==> config.mk <==
export PLATFORM = ihp-sg13g2
export DESIGN_NAME = mult_pipe_param
export DESIGN_NICKNAME = d
export VERILOG_FILES = /design/src/rtl/mult_pipe_param.sv
export SDC_FILE = /design/constraint.sdc
export NUM_CORES = 1
export LEC_CHECK = 0
export ABC_CLOCK_PERIOD_IN_PS = 2250
export BUFFER_PORTS_ARGS = -buffer_cell sg13g2_buf_2
export CORE_MARGIN = 17
export CORE_UTILIZATION = 34
export DETAILED_ROUTE_END_ITERATION = 7
export GPL_ROUTABILITY_DRIVEN = 0
export SYNTH_ARGS = -nofsm -noshare
export SYNTH_HDL_FRONTEND = slang
export SYNTH_SLANG_ARGS = --single-unit
==> constraint.sdc <==
create_clock -name clk -period 2.25 [get_ports clk]
set_clock_uncertainty 0.2 [all_clocks]
set_input_delay 0.45 -clock clk [delete_from_list [all_inputs] [get_ports clk]]
set_output_delay 0.45 -clock clk [all_outputs]
set_load 0.02 [all_outputs]
==> src/rtl/mult_pipe_param.sv <==
// Pipelined shift-and-add multiplier with one partial product per stage.
// Stage 0 registers the operands and mode. Stage k (k = 1..WIDTH) adds the
// multiplicand, shifted by k-1, when multiplier bit k-1 is set. Stage WIDTH
// subtracts instead of adding for signed operands, because the multiplier MSB
// has weight -2^(WIDTH-1).
// Handshake: the whole pipeline advances together when adv = ~out_valid | out_ready,
// and in_ready = adv. An input transfer happens on an edge where
// in_valid & in_ready. An output transfer happens on an edge where
// out_valid & out_ready. While adv=0 every register, valid bits included, holds.
module mult_pipe_param #(
  parameter int WIDTH = 8
) (
  input  logic               clk,
  input  logic               rst,
  input  logic               in_valid,
  output logic               in_ready,
  input  logic               in_signed,
  input  logic [WIDTH-1:0]   in_a,
  input  logic [WIDTH-1:0]   in_b,
  output logic               out_valid,
  input  logic               out_ready,
  output logic [2*WIDTH-1:0] out_prod
);

  localparam int PW = 2 * WIDTH;

  logic             adv;

  // Stage 0: the raw operands and mode.
  logic             s0_v_q, s0_v_d;
  logic             s0_sg_q, s0_sg_d;
  logic [WIDTH-1:0] s0_a_q, s0_a_d;
  logic [WIDTH-1:0] s0_b_q, s0_b_d;

  // Stages 1..WIDTH: valid, partial sum, shifted multiplicand, multiplier and mode.
  logic             v_q   [1:WIDTH];
  logic             v_d   [1:WIDTH];
  logic [PW-1:0]    sum_q [1:WIDTH];
  logic [PW-1:0]    sum_d [1:WIDTH];
  logic [PW-1:0]    mc_q  [1:WIDTH];
  logic [PW-1:0]    mc_d  [1:WIDTH];
  logic [WIDTH-1:0] mp_q  [1:WIDTH];
  logic [WIDTH-1:0] mp_d  [1:WIDTH];
  logic             sg_q  [1:WIDTH];
  logic             sg_d  [1:WIDTH];

  logic [PW-1:0]    ext;
  logic [PW-1:0]    term;

  assign adv       = ~v_q[WIDTH] | out_ready;
  assign in_ready  = adv;
  assign out_valid = v_q[WIDTH];
  assign out_prod  = sum_q[WIDTH];

  // Stage 0 next state: capture the operands. The valid bit is set only when
  // the pair is actually accepted.
  always_comb begin
    s0_v_d  = in_valid & adv;
    s0_sg_d = in_signed;
    s0_a_d  = in_a;
    s0_b_d  = in_b;
  end

  // Partial-product stages: extend the multiplicand, then add (or subtract at
  // the MSB stage) one shifted copy per stage.
  always_comb begin
    ext  = s0_sg_q ? {{WIDTH{s0_a_q[WIDTH-1]}}, s0_a_q} : {{WIDTH{1'b0}}, s0_a_q};
    term = '0;

    v_d[1]   = s0_v_q;
    sum_d[1] = s0_b_q[0] ? ext : '0;
    mc_d[1]  = ext << 1;
    mp_d[1]  = s0_b_q;
    sg_d[1]  = s0_sg_q;

    for (int k = 2; k <= WIDTH; k++) begin
      term     = mp_q[k-1][k-1] ? mc_q[k-1] : '0;
      v_d[k]   = v_q[k-1];
      mp_d[k]  = mp_q[k-1];
      sg_d[k]  = sg_q[k-1];
      mc_d[k]  = mc_q[k-1] << 1;
      if ((k == WIDTH) && sg_q[k-1]) begin
        sum_d[k] = sum_q[k-1] - term;
      end else begin
        sum_d[k] = sum_q[k-1] + term;
      end
    end
  end

  // Pipeline registers: reset clears everything, otherwise all stages move in lockstep on adv.
  always_ff @(posedge clk) begin
    if (rst) begin
      s0_v_q  <= 1'b0;
      s0_sg_q <= 1'b0;
      s0_a_q  <= '0;
      s0_b_q  <= '0;
      for (int k = 1; k <= WIDTH; k++) begin
        v_q[k]   <= 1'b0;
        sum_q[k] <= '0;
        mc_q[k]  <= '0;
        mp_q[k]  <= '0;
        sg_q[k]  <= 1'b0;
      end
    end else if (adv) begin
      s0_v_q  <= s0_v_d;
      s0_sg_q <= s0_sg_d;
      s0_a_q  <= s0_a_d;
      s0_b_q  <= s0_b_d;
      for (int k = 1; k <= WIDTH; k++) begin
        v_q[k]   <= v_d[k];
        sum_q[k] <= sum_d[k];
        mc_q[k]  <= mc_d[k];
        mp_q[k]  <= mp_d[k];
        sg_q[k]  <= sg_d[k];
      end
    end
  end

endmodule

==> metrics.yaml, run 1 <==
status: "complete, no violations"
drv_slew: 0
drt-wirelength-per-cell_um: 20.7
r2r_slack_ps: 140
post-dp-hpwl_mm: 32.1
required_ps: 2220
post-route-period-util: 0.936
cts_num_sinks: 240
via_per_inst: 5.64
drt-metal2-wl_mm: 22.7
hold_violations: 0
maxSlewHeadroom: 0.852
yosysUniqueCellTypes: 37
synth_area_sq_um: 25000
antenna_cells: 0
place_area_sq_um: 26800
p_sw_frac: 0.147
combinationalPowerShare: 0.020
ff2ff_path_depth: 9
p_int_w: 0.00826
netlist_instances: 1708
antenna_found_initial: 0
cts_tree: "built"
start_util: 0.344
grt_setup_unrepaired: "false"
cts_buffer_depth: 3
cts_htree_levels: 3
rr_startpoint: "mc_q[0][80]"
layout_common_cells: "nand2_1 (423), dfrbpq_1 (240), tiehi (240), a21oi_1 (216), nor2_1 (136)"
area_growth_pct: 14.0
cp-start-kind: "register"
core_sq_um: 72700
leakage_nw: 2870
drt-total-wl_mm: 41.6
place.port_buffers: 38
cp.arrival_ps: 2080
drtAntennaViolNets: 0
whs_ps: 77.7
final.setup.worst_slack_ps: 144
die_x_um: 305
dr.pass1.iters: 4
grt_overflow: 0
clk_pin_slew_ps: 30
critPathMaxFanout: 7
whs_endpoint: "sum_q[0][93]"
hp-class: "register to register"
tapCellCount: 0
path_class: "register to register"
numCtsBuffers: 39
drtIter0Drc: 524
grt_first_pass_wirelength_mm: 69.0
syn_avg_cell_area_sq_um: 14.6
first_global_vias: 11600
power_density_nw_per_um2: 340
metal4_length_um: 851
drv_fanout: 0
dr_total_vias: 11300
die_h_um: 305
synth_ff_type: "dfrbpq_1"
fin_crit_ps: 2110
insertion_delay_ps: 290
whs_path_depth: 2
dieArea_sq_um: 93100
groute.usage.overall: 0.0584
clock-root-buffer: "buf_8"
final_area_sq_um: 28500
rows: 71
layout_commonest_cell: "nand2_1"
seq_power_share: 0.607
drv_cap: 0
min-delay-start: "sum_q[0][93]"
setup_viol: 0
end_kind: "register"
final_nets: 2027
r2r-end: "sum_q[0][110]"
seq_area_frac_synth: 0.471
layout-drive-gt1-share: 0.0518
power_frac_clock: 0.373
yosysWarnings: 8
dr_wl_metal3_mm: 18.0
fmax_mhz: 475
tightest_slew_ps: 371
drcViolationCount: 0
switchingPower_w: 0.00143
ys_ff_latch: 240
fin_setup_tns_ps: 0
io_pins: 39
irDropWorstVdd_mv: 17.5
pre_cts_ws_ps: 182
cts_resized: 0
grt_max_degree: 9
## logic make-up (layout without fill, tap and decap cells)
family / Yosys count / in the layout / share of synthesized area
other cells: 1 / 240 / 0.000291
mux: 22 / 22 / 0.0161
flops: 240 / 240 / 0.471
buf+inv: 203 / 262 / 0.0618
xor+xnor: 107 / 107 / 0.0622
simple gates: 795 / 795 / 0.258
compound gates: 340 / 340 / 0.131
## final cells by class
| type | instances | area, sq um |
|---|---|---|
| clock buffers | 41 | 1660 |
| fillers | 4596 | 44200 |
| inverters | 41 | 223 |
| multi-input cells | 1264 | 11700 |
| flip-flops and latches | 240 | 11800 |
| tie cells | 240 | 1740 |
| repair buffers | 180 | 1410 |
## repair_timing
action	4_1_cts	5_1_grt
endpoints found under the setup margin	0	1
setup buffers	0	1
hold buffers	0	0
## metal layers
layer / track usage / share of wire
Metal2: 0.145 / 0.55
Metal5: 0 / 0
Metal4: 0.000228 / 0.020
Metal3: 0.0936 / 0.43
## worst max-delay path, cell delays in order, from the launching register on
cell      delay (ps)
dfrbpq_1         210
a22oi_1           90
or2_1            140
a221oi_1         180
o21ai_1          170
nand4_1          360
and4_1           180
nor4_1           160
mux2_1           190
a21o_1           100
## power by group through the flow
stage | registers (W) | clock network [W] | logic, W
after detailed placement | 0.00593 | 0 | 0.000191
after global routing | 0.00588 | 0.00383 | 0.000228
after CTS | 0.00588 | 0.00368 | 0.000192
final | 0.00588 | 0.00361 | 0.000197
after floorplan | 0.00591 | 0 | 0.000149
after global placement | 0.00593 | 0 | 0.000187
## flip-flops by register name, summed over array words and instances, names as in the netlist
name	count
s0_a_q	8
sg_q	7
v_q	8
sum_q	116
s0_sg_q	1
mp_q	28
mc_q	63
s0_b_q	8
s0_v_q	1
## per-stage QoR
step	cells	util	power, W
global placement	1964	0.369	0.00611
detailed placement	1964	0.369	0.00612
finish	2006	0.392	0.00969
global route	2006	0.392	0.00994
CTS	2005	0.392	0.00975
floorplan	1947	-	0.00606
## synth_stat cells, types with 12 or more instances
cell type    n  share of area
xnor2_1     87          0.051
a221oi_1    15         0.0087
and2_1      32          0.012
xor2_1      20          0.012
nor4_1      15         0.0065
a21o_1      20          0.010
nand2b_1    16         0.0058
a22oi_1     16         0.0069
o21ai_1     73          0.027
nand3_1     45          0.016
nor2b_1     18         0.0065
nor2_1     136          0.040
inv_1       41         0.0089
nand2_1    423           0.12
mux2_1      21          0.015
buf_1      148          0.043
a21oi_1    216          0.078
or2_1       12         0.0044
nor3_1      44          0.016
dfrbpq_1   240           0.47
## how the worst max path moves through the flow
stage	from	end	slack [ps]	cells after the start
final	mc_q[0][80]	sum_q[0][110]	140	9
after global routing	mc_q[0][80]	sum_q[0][110]	5	9
after CTS	mc_q[0][111]	sum_q[0][143]	170	10
after detailed placement	mc_q[0][111]	sum_q[0][143]	180	10
after global placement	mc_q[0][111]	sum_q[0][143]	230	10
after floorplan	out_ready	in_ready	430	6
No activity file was read; power rests on OpenSTA's default activity.
==> inputs of run 2 (changes only) <==
Settings changed: CORE_UTILIZATION 34 to 25.
==> run 2 against run 1 <==
Sequential share of layout area is 0.27 points lower; worst hold slack better by 5.7 ps; clock power is 9.4% higher; core utilization is 10 points lower; critical endpoint is now sum_q[0][143]; routed wire length is 3.0% higher; fmax is 0.76% higher; flip-flop and latch count stayed put; setup slack better by 16 ps; highest routed layer is now Metal5; final cell count hardly changed.
==> metrics.yaml, run 2 (synthesis gave the netlist of run 1 again) <==
drv_cap: 0  # unchanged
r2r-end: "sum_q[0][143]"  # was sum_q[0][110]
grt_overflow: 0  # unchanged
antenna_cells: 0  # unchanged
whs_ps: 83.4  # was 77.7 ps
layout-drive-gt1-share: 0.0493  # was 0.0518
end_kind: "register"  # unchanged
first_global_vias: 11600  # about the same
power_density_nw_per_um2: 350  # was 340 nW/um^2
groute.usage.overall: 0.0454  # was 0.0584
fillerInstances: 6680  # was 4,596
antenna_found_initial: 0  # unchanged
post-dp-hpwl_mm: 33.5  # was 32.1 mm
final_nets: 2028  # was 2,027
pre_cts_ws_ps: 119  # was 182 ps
hold_violations: 0  # unchanged
final.setup.worst_slack_ps: 160  # was 144 ps
numCtsBuffers: 39  # unchanged
min-delay-start: "sum_q[0][141]"  # was sum_q[0][93]
hp-class: "register to register"  # unchanged
post-route-period-util: 0.929  # was 0.936
cts_tree: "built"  # unchanged
largest_register_ff_count: 116  # unchanged
fmax_mhz: 478  # was 475 MHz
whs_endpoint: "sum_q[0][141]"  # was sum_q[0][93]
grt_first_pass_wirelength_mm: 69.8  # was 69.0 mm
regMostFlops: "sum_q"  # unchanged
fin_crit_ps: 2090  # was 2110 ps
drv_slew: 0  # unchanged
tapCellCount: 0  # unchanged
rr_startpoint: "sg_q[0][7]"  # was mc_q[0][80]
utilization: 0.290  # was 0.392
drt-wirelength-per-cell_um: 21.3  # was 20.7 um
reg_top3: "sum_q x116, mc_q x63, mp_q x28"  # unchanged
cp.arrival_ps: 2030  # was 2080 ps
cts_num_sinks: 240  # unchanged
leakage_nw: 4490  # was 2870 nW
dieArea_sq_um: 123000  # was 93,100 sq um
path_class: "register to register"  # unchanged
drcViolationCount: 0  # unchanged
cts_buffer_depth: 3  # unchanged
dr.pass1.iters: 5  # was 4
fin_setup_tns_ps: 0  # unchanged
die_h_um: 350  # was 305 um
insertion_delay_ps: 260  # was 290 ps
place.port_buffers: 38  # unchanged
drv_fanout: 0  # unchanged
ff2ff_path_depth: 9  # unchanged
start_util: 0.252  # was 0.344
drtIter0Drc: 511  # was 524
layout_common_cells: "nand2_1 (423), dfrbpq_1 (240), tiehi (240), a21oi_1 (216), nor2_1 (136)"  # unchanged
clock-root-buffer: "buf_16"  # was buf_8
rows: 83  # was 71
layout_commonest_cell: "nand2_1"  # unchanged
clk_pin_slew_ps: 20  # was 30 ps
required_ps: 2190  # was 2220 ps
fin_total_pwr_w: 0.0100  # was 0.00969 W
grt_max_degree: 9  # unchanged
setup_viol: 0  # unchanged
multi_input_area_sq_um: 11700  # unchanged
maxSlewHeadroom: 0.861  # was 0.852
r2r_slack_ps: 160  # was 140 ps
cp-start-kind: "register"  # unchanged
io_pins: 39  # unchanged
dr_total_vias: 11400  # was 11,300
drtAntennaViolNets: 0  # unchanged
irDropWorstVdd_mv: 17.9  # was 17.5 mV
grt_setup_unrepaired: "false"  # unchanged
critPathMaxFanout: 6  # was 7
core_sq_um: 98900  # was 72,700 sq um
status: "complete, no violations"  # unchanged
cts_htree_levels: 3  # unchanged
tightest_slew_ps: 349  # was 371 ps
drt-total-wl_mm: 42.8  # was 41.6 mm
regArea_sq_um: 11800  # unchanged
die_x_um: 350  # was 305 um
whs_path_depth: 2  # unchanged
via_per_inst: 5.68  # was 5.64
area_growth_pct: 14.7  # was 14.0%
## run 2: cell count changes in the layout (fill, tap and decap cells not counted), sizes merged
cell	change
buf	+1
## run 2: worst max path at each step
stage / start / to / slack, ps / depth (start not counted)
2_1_floorplan: out_ready / in_ready / 430 / 6
3_3_place_gp: out_ready / sum_q[0][139] / 240 / 9
3_5_place_dp: mc_q[0][80] / sum_q[0][110] / 120 / 9
4_1_cts: mc_q[0][80] / sum_q[0][110] / 110 / 9
5_1_grt: mc_q[0][111] / sum_q[0][140] / 20 / 10
6_report: sg_q[0][7] / sum_q[0][143] / 160 / 9
## run 2: final cells by class
cell class              instances  share of cell area
clock buffers                  41              0.0649
inverters                      41             0.00779
multi-input cells            1264               0.407
flip-flops and latches        240               0.410
tie cells                     240              0.0608
repair buffers                181              0.0490
## run 2: what timing repair did
item | in CTS | in global routing
resized for setup | 0 | 0
setup endpoints to repair | 0 | 1
setup buffers | 0 | 3
hold buffers | 0 | 0
## run 2: metrics by stage
step	instances	cell area, sq um
5_1_grt	2007	28700
2_1_floorplan	1947	26700
4_1_cts	2004	28600
3_5_place_dp	1963	26800
3_3_place_gp	1963	26800
6_report	2007	28700
## run 2: layer usage
layer / track usage / vias up / wire, um
Metal1: - / 6178 / -
Metal2: 0.112 / 5025 / 22900
Metal5: 0 / - / 7
Metal4: 0.00117 / 2 / 1150
Metal3: 0.0723 / 194 / 18700
## run 2: critical path, cell delays in order, from the launching register on
cell and delay [ps]:
dfrbpq_1 220, buf_1 130, o21ai_1 190, nand2_1 130, a221oi_1 340, a22oi_1 250, o21ai_1 150, o21ai_1 110
mux2_1 140, a21o_1 100
## run 2: report_power, final
| group | switching, W | internal, W | total [W] |
|---|---|---|---|
| logic | 0.000139 | 0.0000570 | 0.000196 |
| registers | 0.0000357 | 0.00585 | 0.00588 |
| clock network | 0.00130 | 0.00265 | 0.00395 |
| total | 0.00147 | 0.00856 | 0.0100 |
==> inputs of run 3 (changes only) <==
Settings changed: ABC_CLOCK_PERIOD_IN_PS 2250 to 2280, SLEW_MARGIN set to 20.
Clock period 2.25 ns to 2.28 ns, I/O delays scaled along.
==> run 3 against run 2 <==
Core utilization grew 0.095 points; fmax is 1.4% lower; routed wire length increased by 2.7%; sequential power is 1% lower; power down 1.3%; final cell count up 0.25%; clock power fell by 2%; critical endpoint is now sum_q[0][110]; largest cell class unchanged.
==> metrics.yaml, run 3 (synthesis gave the netlist of run 1 again) <==
regMostFlops: "sum_q"  # unchanged
start_util: 0.252  # unchanged
dr.pass1.iters: 4  # was 5
post-dp-hpwl_mm: 34.3  # was 33.5 mm
antenna_found_initial: 0  # unchanged
min-delay-start: "sum_q[0][132]"  # was sum_q[0][141]
whs_endpoint: "sum_q[0][132]"  # was sum_q[0][141]
die_x_um: 350  # unchanged
post-place-cells: 1971  # was 1,963
clk_pin_slew_ps: 20  # about the same
tightest_slew_ps: 348  # was 349 ps
largest_register_ff_count: 116  # unchanged
grt_setup_unrepaired: "false"  # unchanged
drv_slew: 0  # unchanged
first_global_vias: 11800  # was 11,600
required_ps: 2230  # was 2190 ps
critPathMaxFanout: 7  # was 6
antenna_cells: 0  # unchanged
hold_violations: 0  # unchanged
setup_viol: 0  # unchanged
layout_commonest_cell: "nand2_1"  # unchanged
cts_buffer_depth: 3  # unchanged
grt_first_pass_wirelength_mm: 71.7  # was 69.8 mm
path_class: "register to register"  # unchanged
core_sq_um: 98900  # unchanged
layout-drive-gt1-share: 0.0537  # was 0.0493
drv_fanout: 0  # unchanged
cts_resized: 0  # unchanged
drtIter0Drc: 572  # was 511
clock-root-buffer: "buf_16"  # unchanged
postCtsSetupBuffers: 0  # unchanged
fmax_mhz: 472  # was 478 MHz
groute.usage.overall: 0.0471  # was 0.0454
final_nets: 2033  # was 2,028
r2r_slack_ps: 160  # about the same
cp-start-kind: "register"  # unchanged
drt-wirelength-per-cell_um: 21.8  # was 21.3 um
cts_htree_levels: 3  # unchanged
leakage_nw: 4490  # about the same
dieArea_sq_um: 123000  # unchanged
end_kind: "register"  # unchanged
holdBufCountCts: 0  # unchanged
numCtsBuffers: 39  # unchanged
drv_cap: 0  # unchanged
power_density_nw_per_um2: 344  # was 350 nW/um^2
io_pins: 39  # unchanged
post-route-period-util: 0.930  # was 0.929
ff2ff_path_depth: 9  # unchanged
dr_total_vias: 11500  # was 11,400
fin_setup_tns_ps: 0  # unchanged
area_growth_pct: 15.1  # was 14.7%
reg_top3: "sum_q x116, mc_q x63, mp_q x28"  # unchanged
rows: 83  # unchanged
insertion_delay_ps: 270  # was 260 ps
maxSlewHeadroom: 0.861  # about the same
rr_startpoint: "mc_q[0][80]"  # was sg_q[0][7]
fin_crit_ps: 2120  # was 2090 ps
layoutNonFillerInstCount: 2012  # was 2,007
drcViolationCount: 0  # unchanged
die_h_um: 350  # unchanged
drtAntennaViolNets: 0  # unchanged
cp.arrival_ps: 2070  # was 2030 ps
grt_overflow: 0  # unchanged
hp-class: "register to register"  # unchanged
drt-total-wl_mm: 43.9  # was 42.8 mm
cts_tree: "built"  # unchanged
status: "complete, no violations"  # unchanged
r2r-end: "sum_q[0][110]"  # was sum_q[0][143]
tapCellCount: 0  # unchanged
via_per_inst: 5.71  # was 5.68
place.port_buffers: 38  # unchanged
grt_max_degree: 9  # unchanged
cts_num_sinks: 240  # unchanged
layout_common_cells: "nand2_1 (423), dfrbpq_1 (240), tiehi (240), a21oi_1 (216), nor2_1 (136)"  # unchanged
whs_path_depth: 2  # unchanged
fillerInstances: 6659  # was 6,680
irDropWorstVdd_mv: 9.24  # was 17.9 mV
==> run 3: changes by cell type in the layout (fill, tap and decap cells not counted) <==
cell / previous run / this run
buf_4: 1 / 6
buf_1: 134 / 130
buf_2: 46 / 49
buf_8: 0 / 1
==> run 3: worst max path at each step <==
stage	from	end
floorplan	out_ready	in_ready
global placement	sg_q[0][7]	sum_q[0][143]
detailed placement	mc_q[0][80]	sum_q[0][110]
CTS	mc_q[0][80]	sum_q[0][110]
global route	sum_q[0][86]	sum_q[0][110]
finish	mc_q[0][80]	sum_q[0][110]
==> run 3: layer usage <==
metal	global-route usage	vias to the layer above	wire length [um]
Metal1	-	6181	-
Metal4	0.00144	0	1200
Metal3	0.0757	232	19000
Metal2	0.115	5068	23700
Metal5	0	-	0
==> run 3: where the power goes <==
group | internal (W) | switching (W)
Sequential | 0.00577 | 0.0000352
Combinational | 0.0000563 | 0.000139
Clock | 0.00262 | 0.00127
Total | 0.00844 | 0.00145
==> run 3: critical path: stages, from the launching register on <==
cell and delay (ps):
dfrbpq_1 210, a22oi_1 90, or2_1 140, a221oi_1 180, o21ai_1 180, nand4_1 340, and4_1 180, nor4_1 180
mux2_1 200, a21o_1 100
==> run 3: cell type report <==
cell class	count	area, sq um	share of cell area
clock buffer	41	1860	0.0647
inverter	41	223	0.00776
multi-input combinational	1264	11700	0.406
sequential	240	11800	0.409
tie	240	1740	0.0606
timing repair buffer	186	1500	0.0521
==> run 3: metrics by stage <==
stage | setup slack [ps] | hold WS, ps | total power (W) | util | cell area (sq um)
after floorplan | 452 | 60.3 | 0.00598 | - | 26700
after global placement | 302 | 82.4 | 0.00604 | 0.272 | 26900
after detailed placement | 229 | 84.8 | 0.00604 | 0.272 | 26900
after CTS | 211 | 90.4 | 0.00997 | 0.291 | 28800
after global routing | 48.8 | 95.2 | 0.0102 | 0.291 | 28800
final | 160 | 89.6 | 0.00990 | 0.291 | 28800
